<file path="src/rtl/sqg_pattern_tx.sv">
// Serial pattern transmitter: shifts an accepted word out MSB-first, repeated pat_rep+1 times with GAP idle bits between.
// Latency: first bit one cycle after the transfer edge; done pulses the cycle after the last bit.
// Backpressure: pat_ready only in IDLE (not during rst); optional abort input under SQG_ABORT_EN.
module sqg_pattern_tx #(
  parameter int   WIDTH    = 4,
  parameter int   CNT_W    = 8,
  parameter int   GAP      = 1,
  parameter logic IDLE_BIT = 1'b1
) (
  input  logic                       clk,
  input  logic                       rst,
  input  logic                       pat_valid,
  output logic                       pat_ready,
  input  logic [WIDTH-1:0]           pat_data,
  input  logic [$clog2(WIDTH+1)-1:0] pat_len,
  input  logic [CNT_W-1:0]           pat_rep,
  output logic                       out,
  output logic                       out_valid,
  output logic                       busy,
  output logic                       done
`ifdef SQG_ABORT_EN
  ,
  input  logic                       abort
`endif
);

  localparam int LW = $clog2(WIDTH + 1);
  localparam int IW = (WIDTH > 1) ? $clog2(WIDTH) : 1;
  localparam int GW = (GAP > 1) ? $clog2(GAP) : 1;

  typedef enum logic [1:0] {ST_IDLE, ST_SHIFT, ST_GAP} state_t;

  state_t           state_q, state_d;
  logic [WIDTH-1:0] data_q, data_d;
  logic [IW-1:0]    last_q, last_d;   // index of the first (MSB) bit sent, len-1
  logic [IW-1:0]    bit_q, bit_d;
  logic [CNT_W-1:0] rep_q, rep_d;
  logic [GW-1:0]    gap_q, gap_d;
  logic             out_q, out_d;
  logic             out_valid_q, out_valid_d;
  logic             busy_q, busy_d;
  logic             done_q, done_d;
  logic [LW-1:0]    eff_len;
  logic             abort_req;

`ifdef SQG_ABORT_EN
  assign abort_req = abort;
`else
  assign abort_req = 1'b0;
`endif

  assign pat_ready = (state_q == ST_IDLE) && !rst;

  always_comb begin
    eff_len = pat_len;
    if (pat_len == '0 || pat_len > LW'(WIDTH)) eff_len = LW'(WIDTH);
  end

  always_comb begin
    state_d = state_q;
    data_d  = data_q;
    last_d  = last_q;
    bit_d   = bit_q;
    rep_d   = rep_q;
    gap_d   = gap_q;
    done_d  = 1'b0;
    case (state_q)
      ST_IDLE: begin
        if (pat_valid && pat_ready) begin
          data_d  = pat_data;
          last_d  = IW'(eff_len - LW'(1));
          bit_d   = IW'(eff_len - LW'(1));
          rep_d   = pat_rep;
          state_d = ST_SHIFT;
        end
      end
      ST_SHIFT: begin
        if (bit_q != '0) begin
          bit_d = bit_q - IW'(1);
        end else if (rep_q != '0) begin
          rep_d = rep_q - CNT_W'(1);
          if (GAP > 0) begin
            state_d = ST_GAP;
            gap_d   = GW'(GAP - 1);
          end else begin
            bit_d = last_q;
          end
        end else begin
          state_d = ST_IDLE;
          done_d  = 1'b1;
        end
      end
      ST_GAP: begin
        if (gap_q == '0) begin
          state_d = ST_SHIFT;
          bit_d   = last_q;
        end else begin
          gap_d = gap_q - GW'(1);
        end
      end
      default: state_d = ST_IDLE;
    endcase
    // abort beats completion, including on the last-bit cycle
    if (abort_req && state_q != ST_IDLE) begin
      state_d = ST_IDLE;
      done_d  = 1'b0;
    end
    out_valid_d = (state_d == ST_SHIFT);
    out_d       = out_valid_d ? data_d[bit_d] : IDLE_BIT;
    busy_d      = (state_d != ST_IDLE);
  end

  always_ff @(posedge clk) begin
    if (rst) begin
      state_q     <= ST_IDLE;
      data_q      <= '0;
      last_q      <= '0;
      bit_q       <= '0;
      rep_q       <= '0;
      gap_q       <= '0;
      out_q       <= IDLE_BIT;
      out_valid_q <= 1'b0;
      busy_q      <= 1'b0;
      done_q      <= 1'b0;
    end else begin
      state_q     <= state_d;
      data_q      <= data_d;
      last_q      <= last_d;
      bit_q       <= bit_d;
      rep_q       <= rep_d;
      gap_q       <= gap_d;
      out_q       <= out_d;
      out_valid_q <= out_valid_d;
      busy_q      <= busy_d;
      done_q      <= done_d;
    end
  end

  assign out       = out_q;
  assign out_valid = out_valid_q;
  assign busy      = busy_q;
  assign done      = done_q;

endmodule
</file>
<file path="config.mk">
export PLATFORM = asap7
export DESIGN_NAME = sqg_pattern_tx
export DESIGN_NICKNAME = d
export VERILOG_FILES = /design/src/rtl/sqg_pattern_tx.sv
export SDC_FILE = /design/constraint.sdc
export NUM_CORES = 1
export LEC_CHECK = 0
export ABC_CLOCK_PERIOD_IN_PS = 330
export BUFFER_PORTS_ARGS = -buffer_cell BUFx2_ASAP7_75t_R
export CAP_MARGIN = 20
export CORE_MARGIN = 1
export CORE_UTILIZATION = 45
export CORNER = TC
export CTS_BUF_LIST = BUFx2_ASAP7_75t_R
export DETAILED_ROUTE_END_ITERATION = 8
export PLACE_DENSITY = 0.74
export SLEW_MARGIN = 5
export SYNTH_ARGS = -nofsm -noshare
export SYNTH_HDL_FRONTEND = slang
export SYNTH_SLANG_ARGS = --single-unit
</file>
<file path="constraint.sdc">
# times in ps, capacitances in fF
create_clock -name clk -period 330 [get_ports clk]
set_input_delay 66 -clock clk [delete_from_list [all_inputs] [get_ports clk]]
set_output_delay 66 -clock clk [all_outputs]
set_load 1 [all_outputs]
</file>
==> metrics.cfg, run 1 <==
[run_status]
status=finished clean

[placement]
dp_hpwl_um=220.7
routabilityCongestion=0.4892
portBuffers=22
dpl-instance-area_um2=19.57
dp_slack_ps=44.49

[route]
wl_per_cell_um=1.404
vias=1263
antenna_left=0
drt_iter0_drc=26
route.detailed.drc=0
routed_via_density=6.222
wl_um=285
firstDrtPassIters=3

[synth]
ys_seq_area_frac=0.3581
yosysUniqueCellTypes=29
netlist_area_um2=17.10
synth.avg_cell_area_um2=0.1267
ys_seq_elements=21
synthesis.instances=135
ys_warn_count=1
syn-num-nets=153

[pwr]
p_leak_nw=15.63
powerDensity_nw_per_um2=9603
ir_drop_uv=2587

[cts]
cts_made_buffers=3
ctsRootBufferMaster=BUFx2
ctsLongestPathBuffers=2
post_cts_resized=0
cts_max_level=1
cts_setup_buffers=0
cts_tree=done
cts_hold_buf=0
clkTransAtPathRegs_ps=36
clock-sinks=21
clk_latency_ps=47

[worst_setup_path]
startpoint_type=register
cp_max_fo=15
crit_arrival_ps=325
critical_path_class=register to register
cp_slowest_cell=DFFHQNx1
critPathRequiredTime_ps=366
critical-path-top-delay-family=simple AND/OR/NAND/NOR gates
cp_cell_sequence=AND5x2 > AND4x1 > INVx1 > AO21x1 > BUFx3 > AO21x1 > AOI21x1
slowest_delay_ps=73
worst-path-buf-inv=2
critPathCaptureType=register
cpMostUsedCell=AO21x1

[global_routing]
grt_pass1_wl_um=477
grt_pass1_vias=1138
grt_start_max_net_pins=17
gr-total-overflow=0
track_usage=0.05423

[die]
initial_core_util=0.4718
fp.dieW_um=8.164
die_h_um=8.164
io_pins=23
core_um2=36.25
rows=22
dieArea_um2=66.65

[final_layout]
final_area_um2=19.86
fillCellCount=214
diodes=0
final_nets=178
area_growth_syn_to_layout_pct=16.12
drive_gt1_frac=0.3082
utilization=0.5479

[timing]
relSlewSlack=0.6978
fin_skew_ps=4.409
period_minus_slack_ps=288.5
setup_viol=0
finalHoldViolCount=0
fin_setup_tns_ps=0
slew_viol_final=0
worst_slew_pin_slew_ps=96.71
worst_slack_ps=41.46
period_share=0.8744
rsz0062_at_grt=no
max_freq_mhz=3466

[worst_hold_path]
worstHoldPathType=input port to register

[run]
drv_cap=0

==> cell families (layout without fill, tap and decap cells) <==
family,count (synthesis),in the layout,share of synthesized area
AND/OR/NAND/NOR,45,45,0.2481
XOR/XNOR,1,1,0.009378
flip-flops,21,21,0.3581
buffers and inverters,23,47,0.09463
AO/OA/AOI/OAI,45,45,0.2899
==> state kept, by name, summed over array words and instances (netlist names) <==
name and flops:
done 1, data_q 4, last_q 2, bit_q 2
rep_q 8, out_valid 1, state_q 1, out 1
busy 1
==> stage by stage <==
step | hold slack, ps | std cells | power (mW)
floorplan | 64.66 | 135 | 0.1526
global placement | 65.98 | 199 | 0.1581
global route | 38.59 | 203 | 0.1971
finish | 40.92 | 203 | 0.1907
detailed placement | 66.76 | 199 | 0.1591
CTS | 39.77 | 203 | 0.1915
==> cell usage in the layout (no fill, tap or decap), types with 2 or more instances in the layout <==
cell type and instances:
INVx1 14, OAI21x1 5, OR3x1 3, AO21x1 19, AND3x1 8, OA21x2 3, OR2x2 3, AOI21x1 7
AND2x2 4, BUFx2 26, OA211x2 2, AO32x1 4, BUFx3 6, DFFHQNx1 21, NOR2x1 8, AND4x1 4
NAND2x1 12
==> where the power goes <==
part           internal (mW)  total (mW)  leakage, nW  switching [mW]
Combinational         0.0306      0.0632         10.7          0.0326
Sequential            0.0859      0.0926         4.69         0.00673
Clock                 0.0124      0.0348        0.273          0.0224
Total                  0.129       0.191         15.6          0.0618
==> worst paths after layout <==
kind | from | end | slack, ps | cells past startpoint
worst max-delay path | rep_q[3] | rep_q[2] | 41 | 7
worst min-delay path | pat_data[2] | data_q[2] | 41 | 3
worst min register to register | data_q[2] | data_q[2] | 66 | 2
worst max register to register | rep_q[3] | rep_q[2] | 41 | 7
==> cell usage after synthesis <==
| master | n | area (um2) |
|---|---|---|
| AND2x2 | 4 | 0.3499 |
| AND3x1 | 8 | 0.6998 |
| AND4x1 | 4 | 0.4082 |
| AND5x2 | 1 | 0.2916 |
| AO211x2 | 1 | 0.2333 |
| AO21x1 | 19 | 1.662 |
| AO22x1 | 1 | 0.1312 |
| AO32x1 | 4 | 0.4666 |
| AO33x2 | 1 | 0.1458 |
| AOI211x1 | 1 | 0.1750 |
| AOI21x1 | 7 | 0.8165 |
| AOI221x1 | 1 | 0.2041 |
| BUFx12f | 1 | 0.2624 |
| BUFx2 | 3 | 0.2187 |
| BUFx3 | 2 | 0.1750 |
| BUFx6f | 2 | 0.2916 |
| DFFHQNx1 | 21 | 6.124 |
| INVx1 | 14 | 0.6124 |
| INVx2 | 1 | 0.05832 |
| NAND2x1 | 12 | 1.050 |
| NOR2x1 | 8 | 0.6998 |
| OA211x2 | 2 | 0.2333 |
| OA21x2 | 3 | 0.3062 |
| OAI21x1 | 5 | 0.5832 |
| OR2x2 | 3 | 0.2624 |
| OR3x1 | 3 | 0.2624 |
| OR4x1 | 1 | 0.1021 |
| OR5x1 | 1 | 0.1166 |
| XOR2x2 | 1 | 0.1604 |
==> routing by layer <==
metal | routed length, um | track usage | vias to the layer above
M7 | 0 | 0 | -
M6 | 0 | 0 | 0
M5 | 14 | 0.02794 | 0
M4 | 26 | 0.01981 | 14
M3 | 123 | 0.08969 | 79
M2 | 121 | 0.1315 | 651
M1 | - | - | 519
==> worst register-to-register path, stage by stage (launching register included) <==
cell	delay (ps)
DFFHQNx1	73
AND5x2	52
AND4x1	40
INVx1	11
AO21x1	21
BUFx3	33
AO21x1	36
AOI21x1	12
==> area by class of cell <==
| cell class | count | area [um2] | area share |
|---|---|---|---|
| multi-input cells | 91 | 9.360 | 0.4714 |
| repair buffers | 28 | 2.129 | 0.1072 |
| well taps | 44 | 1.283 | 0.06461 |
| flip-flops and latches | 21 | 6.124 | 0.3084 |
| inverters | 15 | 0.6707 | 0.03377 |
| clock buffers | 4 | 0.2916 | 0.01468 |
(Power assumes the default switching activity.)
==> inputs of run 2 (changes only) <==
- PLACE_DENSITY: 0.74 -> 0.68
- SLEW_MARGIN: 5 -> unset
==> run 2 against run 1 <==
  * Power decreased by 1.2%
  * Via count decreased by 1.7%
  * Maximum frequency up 0.11%
  * Hold slack worse by 2.5 ps
  * Global-route usage up 0.25 points
  * Sequential share of layout area up 0.16 points
  * Sequential cell count unchanged
  * Sequential power hardly changed
  * First-iteration DRC count decreased by 31%
  * Die area unchanged
  * Critical path type unchanged
  * Critical endpoint is now rep_q[7]
  * Highest routed layer unchanged
==> metrics.cfg, run 2 (same netlist as run 1, synthesis figures left out) <==
[run_status]
status=finished clean

[placement]
routabilityCongestion=0.4853  ; -0.80%
dp_hpwl_um=222.4  ; +0.77%
portBuffers=22  ; unchanged
dpl.cell_count=198  ; -0.50%

[final_layout]
regMostFlops=rep_q
largest_reg_flops=8  ; unchanged
mostFrequentLayoutCell=BUFx2
diodes=0  ; unchanged
final_cell_mix=BUFx2, DFFHQNx1, AO21x1
top_regs=rep_q: 8 flops, data_q: 4 flops
final_nets=177  ; -0.56%
drive_gt1_frac=0.3038  ; -0.004379
area_growth_syn_to_layout_pct=15.52
layoutNonFillerInstCount=202  ; -0.49%
utilization=0.5451  ; -0.002816

[worst_setup_path]
crit_arrival_ps=324  ; about the same
critPathCaptureType=register
worst-path-buf-inv=2  ; unchanged
cp_cell_sequence=AND5x2 > AND4x1 > INVx1 > AO21x1 > BUFx3 > OAI21x1 > AO33x2
critical_path_class=register to register
startpoint_type=register
slowest_delay_ps=73  ; about the same
critical-path-top-delay-family=simple AND/OR/NAND/NOR gates
critPathRequiredTime_ps=366  ; about the same
cp_max_fo=15  ; unchanged
cp_slowest_cell=DFFHQNx1

[route]
drt_iter0_drc=18  ; -31%
vias=1242  ; -1.7%
wl_um=288  ; +1.1%
antenna_left=0  ; unchanged
routed_via_density=6.149  ; -1.2%
firstDrtPassIters=2  ; -1
wl_per_cell_um=1.426  ; +1.6%
route.detailed.drc=0  ; unchanged

[pwr]
power.total_mw=0.1884  ; -1.2%
ir_drop_uv=2496  ; -3.5%
powerDensity_nw_per_um2=9537  ; -0.69%
p_leak_nw=15.47  ; -1.0%

[cts]
clkTransAtPathRegs_ps=38  ; about the same
cts_hold_buf=0  ; unchanged
post_cts_resized=0  ; unchanged
ctsRootBufferMaster=BUFx2
cts_made_buffers=3  ; unchanged
ctsLongestPathBuffers=2  ; unchanged
cts_setup_buffers=0  ; unchanged
cts_max_level=1  ; unchanged
clock-sinks=21  ; unchanged
cts_tree=done
clk_latency_ps=48  ; about the same

[global_routing]
grt_pass1_wl_um=495  ; +3.8%
track_usage=0.05673  ; +0.002500
grt_start_max_net_pins=18  ; +1
grt_pass1_vias=1189  ; +4.5%
gr-total-overflow=0  ; unchanged

[timing]
setup_viol=0  ; unchanged
max_freq_mhz=3470  ; +0.11%
relSlewSlack=0.5776  ; -0.1202
period_minus_slack_ps=288.2  ; -0.3299 ps
finalHoldViolCount=0  ; unchanged
fin_setup_tns_ps=0  ; unchanged
slew_viol_final=0  ; unchanged
rsz0062_at_grt=no
worst_slew_pin_slew_ps=135.2  ; +38.47 ps
period_share=0.8734  ; -0.0009997
fin_skew_ps=5.054  ; +0.6442 ps

[die]
dieArea_um2=66.65  ; unchanged
fp.dieW_um=8.164  ; unchanged
io_pins=23  ; unchanged
initial_core_util=0.4718  ; unchanged
die_h_um=8.164  ; unchanged
core_um2=36.25  ; unchanged
rows=22  ; unchanged

[run]
drv_cap=0  ; unchanged

[worst_hold_path]
worstHoldPathType=input port to register

run 2: worst paths after layout:
path	from	endpoint	slack [ps]	cells after the start
min	pat_data[0]	data_q[0]	38	3
max reg2reg	rep_q[3]	rep_q[7]	42	7
min reg2reg	data_q[0]	data_q[0]	65	2
max	rep_q[3]	rep_q[7]	42	7
run 2: per-stage QoR:
step | worst slack [ps] | hold slack (ps) | area, um2
6_report | 41.79 | 38.43 | 19.76
5_1_grt | 31.02 | 35.87 | 19.76
4_1_cts | 41.83 | 37.86 | 19.76
3_5_place_dp | 41.99 | 67.05 | 19.48
3_3_place_gp | 46.38 | 65.91 | 19.48
2_1_floorplan | 42.60 | 64.66 | 17.10
run 2: power by group:
part,switching [mW],total (mW),internal [mW]
Clock,0.0230,0.0333,0.0102
Combinational,0.0324,0.0626,0.0302
Sequential,0.00666,0.0925,0.0859
Total,0.0621,0.188,0.126
run 2: per-layer routing:
metal / global-route usage / up-vias / wire (um)
M4: 0.03282 / 16 / 27
M7: 0 / - / 0
M2: 0.1226 / 637 / 119
M5: 0.02209 / 0 / 14
M3: 0.1026 / 72 / 127
M1: - / 517 / -
M6: 0 / 0 / 0
run 2: layout make-up:
class                      instances  area [um2]
fill                             195       16.49
multi-input combinational         91       9.360
sequential                        21       6.124
timing repair buffer              27       2.041
tap                               44       1.283
inverter                          15      0.6707
clock buffer                       3      0.2187
clock inverter                     1     0.05832
run 2: tightest hold or removal path, stage by stage:
cell and delay, ps:
BUFx2 15, NAND2x1 14, AOI21x1 10
==> inputs of run 3 (changes only) <==
- CELL_PAD_IN_SITES_DETAIL_PLACEMENT: unset -> 1
- CELL_PAD_IN_SITES_GLOBAL_PLACEMENT: unset -> 1
- PLACE_DENSITY: 0.68 -> unset
- PLACE_DENSITY_LB_ADDON: unset -> 0.1
==> run 3 against run 2 <==
  * Setup slack worse by 8.1 ps
  * Clock power grew 5%
  * Global-route usage is 0.93 points higher
  * Power grew 1.6%
  * First-iteration DRC count is 33% higher
  * Sequential share of layout area is 0.14 points lower
  * Final cell count up 0.50%
  * Sequential cell count did not move
  * Highest routed layer unchanged
  * Final area grew 0.44%
  * Maximum frequency fell by 2.7%
==> metrics.cfg, run 3 (same netlist as run 1, synthesis figures left out) <==
[pwr]
power_frac_comb=0.333  ; about the same
switchingPower_mw=0.06467  ; +4.2%
powerDensity_nw_per_um2=9645  ; +1.1%
p_sw_frac=0.3379  ; +0.008411
p_leak_nw=15.61  ; +0.91%
p_int_mw=0.1267  ; +0.31%
clkPwrFrac=0.183  ; +0.006
ir_drop_uv=2373  ; -4.9%
p_seq_frac=0.484  ; -0.007

[worst_setup_path]
crit_arrival_ps=330  ; +6 ps
critPathRequiredTime_ps=364  ; -2 ps
startpoint_type=register
critPathCaptureType=register
crit_start=rep_q[3]
cp_cell_sequence=AND5x2 > AND4x1 > INVx1 > AO21x1 > BUFx3 > AO21x1 > AOI21x1
cp_slowest_cell=DFFHQNx1
critical_path_class=register to register
cpMostUsedCell=AO21x1
rr_startpoint=rep_q[3]
cp_max_fo=15  ; unchanged
slowest_delay_ps=75  ; +2 ps

[worst_hold_path]
worstHoldPathType=input port to register
hp-start=pat_data[2]

[die]
fp.dieW_um=8.164  ; unchanged
dieArea_um2=66.65  ; unchanged
initial_core_util=0.4718  ; unchanged
io_pins=23  ; unchanged
rows=22  ; unchanged
die_h_um=8.164  ; unchanged
core_um2=36.25  ; unchanged

[placement]
routabilityCongestion=0.4831  ; -0.45%
dp_slack_ps=39.91  ; -2.081 ps
portBuffers=22  ; unchanged
dp_hpwl_um=256  ; +15%

[final_layout]
seqCellArea_um2=6.124  ; unchanged
multi_input_area_um2=9.360  ; unchanged
area_growth_syn_to_layout_pct=16.03
drive_gt1_frac=0.3082  ; +0.004379
regMostFlops=rep_q
mostFrequentLayoutCell=BUFx2
top_regs=rep_q: 8 flops, data_q: 4 flops
diodes=0  ; unchanged
final_nets=178  ; +0.56%
final_cell_mix=BUFx2, DFFHQNx1, AO21x1
fillCellCount=281  ; +44%
largest_reg_flops=8  ; unchanged

[global_routing]
grt_start_max_net_pins=18  ; unchanged
grt_pass1_vias=1285  ; +8.1%
grt.m4_usage=0.02601  ; -0.006811
grtUsagem3=0.1309  ; +0.02830
track_usage=0.06607  ; +0.009340
gr-total-overflow=0  ; unchanged
grt_pass1_wl_um=562  ; +14%
grt-busiest-layer=M2
grtUsagem2=0.1387  ; +0.01602

[timing]
fin_setup_tns_ps=0  ; unchanged
period_minus_slack_ps=296.3  ; +8.091 ps
setup_viol=0  ; unchanged
rsz0062_at_grt=no
worst_slack_ps=33.70  ; -8.091 ps
period_share=0.8979  ; +0.02452
worst_slew_pin_slew_ps=102.0  ; -33.22 ps
max_freq_mhz=3375  ; -2.7%
fin_skew_ps=4.166  ; -0.8879 ps
finalHoldViolCount=0  ; unchanged
slew_viol_final=0  ; unchanged
relSlewSlack=0.6814  ; +0.1038

[cts]
clock-sinks=21  ; unchanged
cts_made_buffers=3  ; unchanged
ctsLongestPathBuffers=2  ; unchanged
clkTransAtPathRegs_ps=39  ; about the same
ctsRootBufferMaster=BUFx2
cts_hold_buf=0  ; unchanged
clk_latency_ps=49  ; about the same
cts_max_level=1  ; unchanged
cts_tree=done
post_cts_resized=0  ; unchanged
cts_setup_buffers=0  ; unchanged

[run]
drv_cap=0  ; unchanged

[route]
firstDrtPassIters=2  ; unchanged
routed_via_density=6.158  ; +0.15%
wl_um=334  ; +16%
vias=1250  ; +0.64%
drt_iter0_drc=24  ; +6
wl_per_cell_um=1.645  ; +15%
route.detailed.drc=0  ; unchanged
antenna_left=0  ; unchanged

[run_status]
status=finished clean

run 3: changes by cell type in the layout (fill, tap and decap cells not counted):
cell and change:
BUFx3 +1
run 3: metal layers:
| layer | vias up | routed length, um |
|---|---|---|
| M2 | 660 | 134 |
| M1 | 519 | - |
| M7 | - | 0 |
| M3 | 55 | 157 |
| M6 | 0 | 0 |
| M5 | 0 | 15 |
| M4 | 16 | 26 |
run 3: worst paths after layout:
path	cells after the start	to	slack (ps)
min reg2reg	2	data_q[1]	67
max reg2reg	7	rep_q[2]	34
max	7	rep_q[2]	34
min	3	data_q[2]	38
run 3: stage by stage:
step                hold WS [ps]  power (mW)  std cells  cell area (um2)    util
finish                     38.47      0.1914        203            19.84  0.5475
global route               36.78      0.1978        203            19.84  0.5475
CTS                        38.14      0.1921        203            19.84  0.5475
detailed placement         67.57      0.1601        199            19.57  0.5398
global placement           68.01      0.1590        199            19.57  0.5398
floorplan                  64.66      0.1526        135            17.10       -
run 3: final cells by class:
| type | instances | share of cell area |
|---|---|---|
| Clock buffer | 3 | 0.01102 |
| Multi-Input combinational cell | 91 | 0.4717 |
| Inverter | 15 | 0.03380 |
| Clock inverter | 1 | 0.002939 |
| Sequential cell | 21 | 0.3086 |
| Tap cell | 44 | 0.06466 |
| Timing Repair Buffer | 28 | 0.1073 |
run 3: power by group through the flow:
stage	combinational (mW)	sequential, mW	clock (mW)
detailed placement	0.0640	0.0961	0
global route	0.0670	0.0933	0.0374
finish	0.0638	0.0926	0.0349
floorplan	0.0583	0.0943	0
global placement	0.0630	0.0960	0
CTS	0.0641	0.0927	0.0353
run 3: worst max-delay path, delay by kind of cell, from the launching register on:
family | cells | cell delay, ps
buf+inv | 2 | 44
flops | 1 | 75
compound gates | 3 | 65
simple gates | 2 | 93
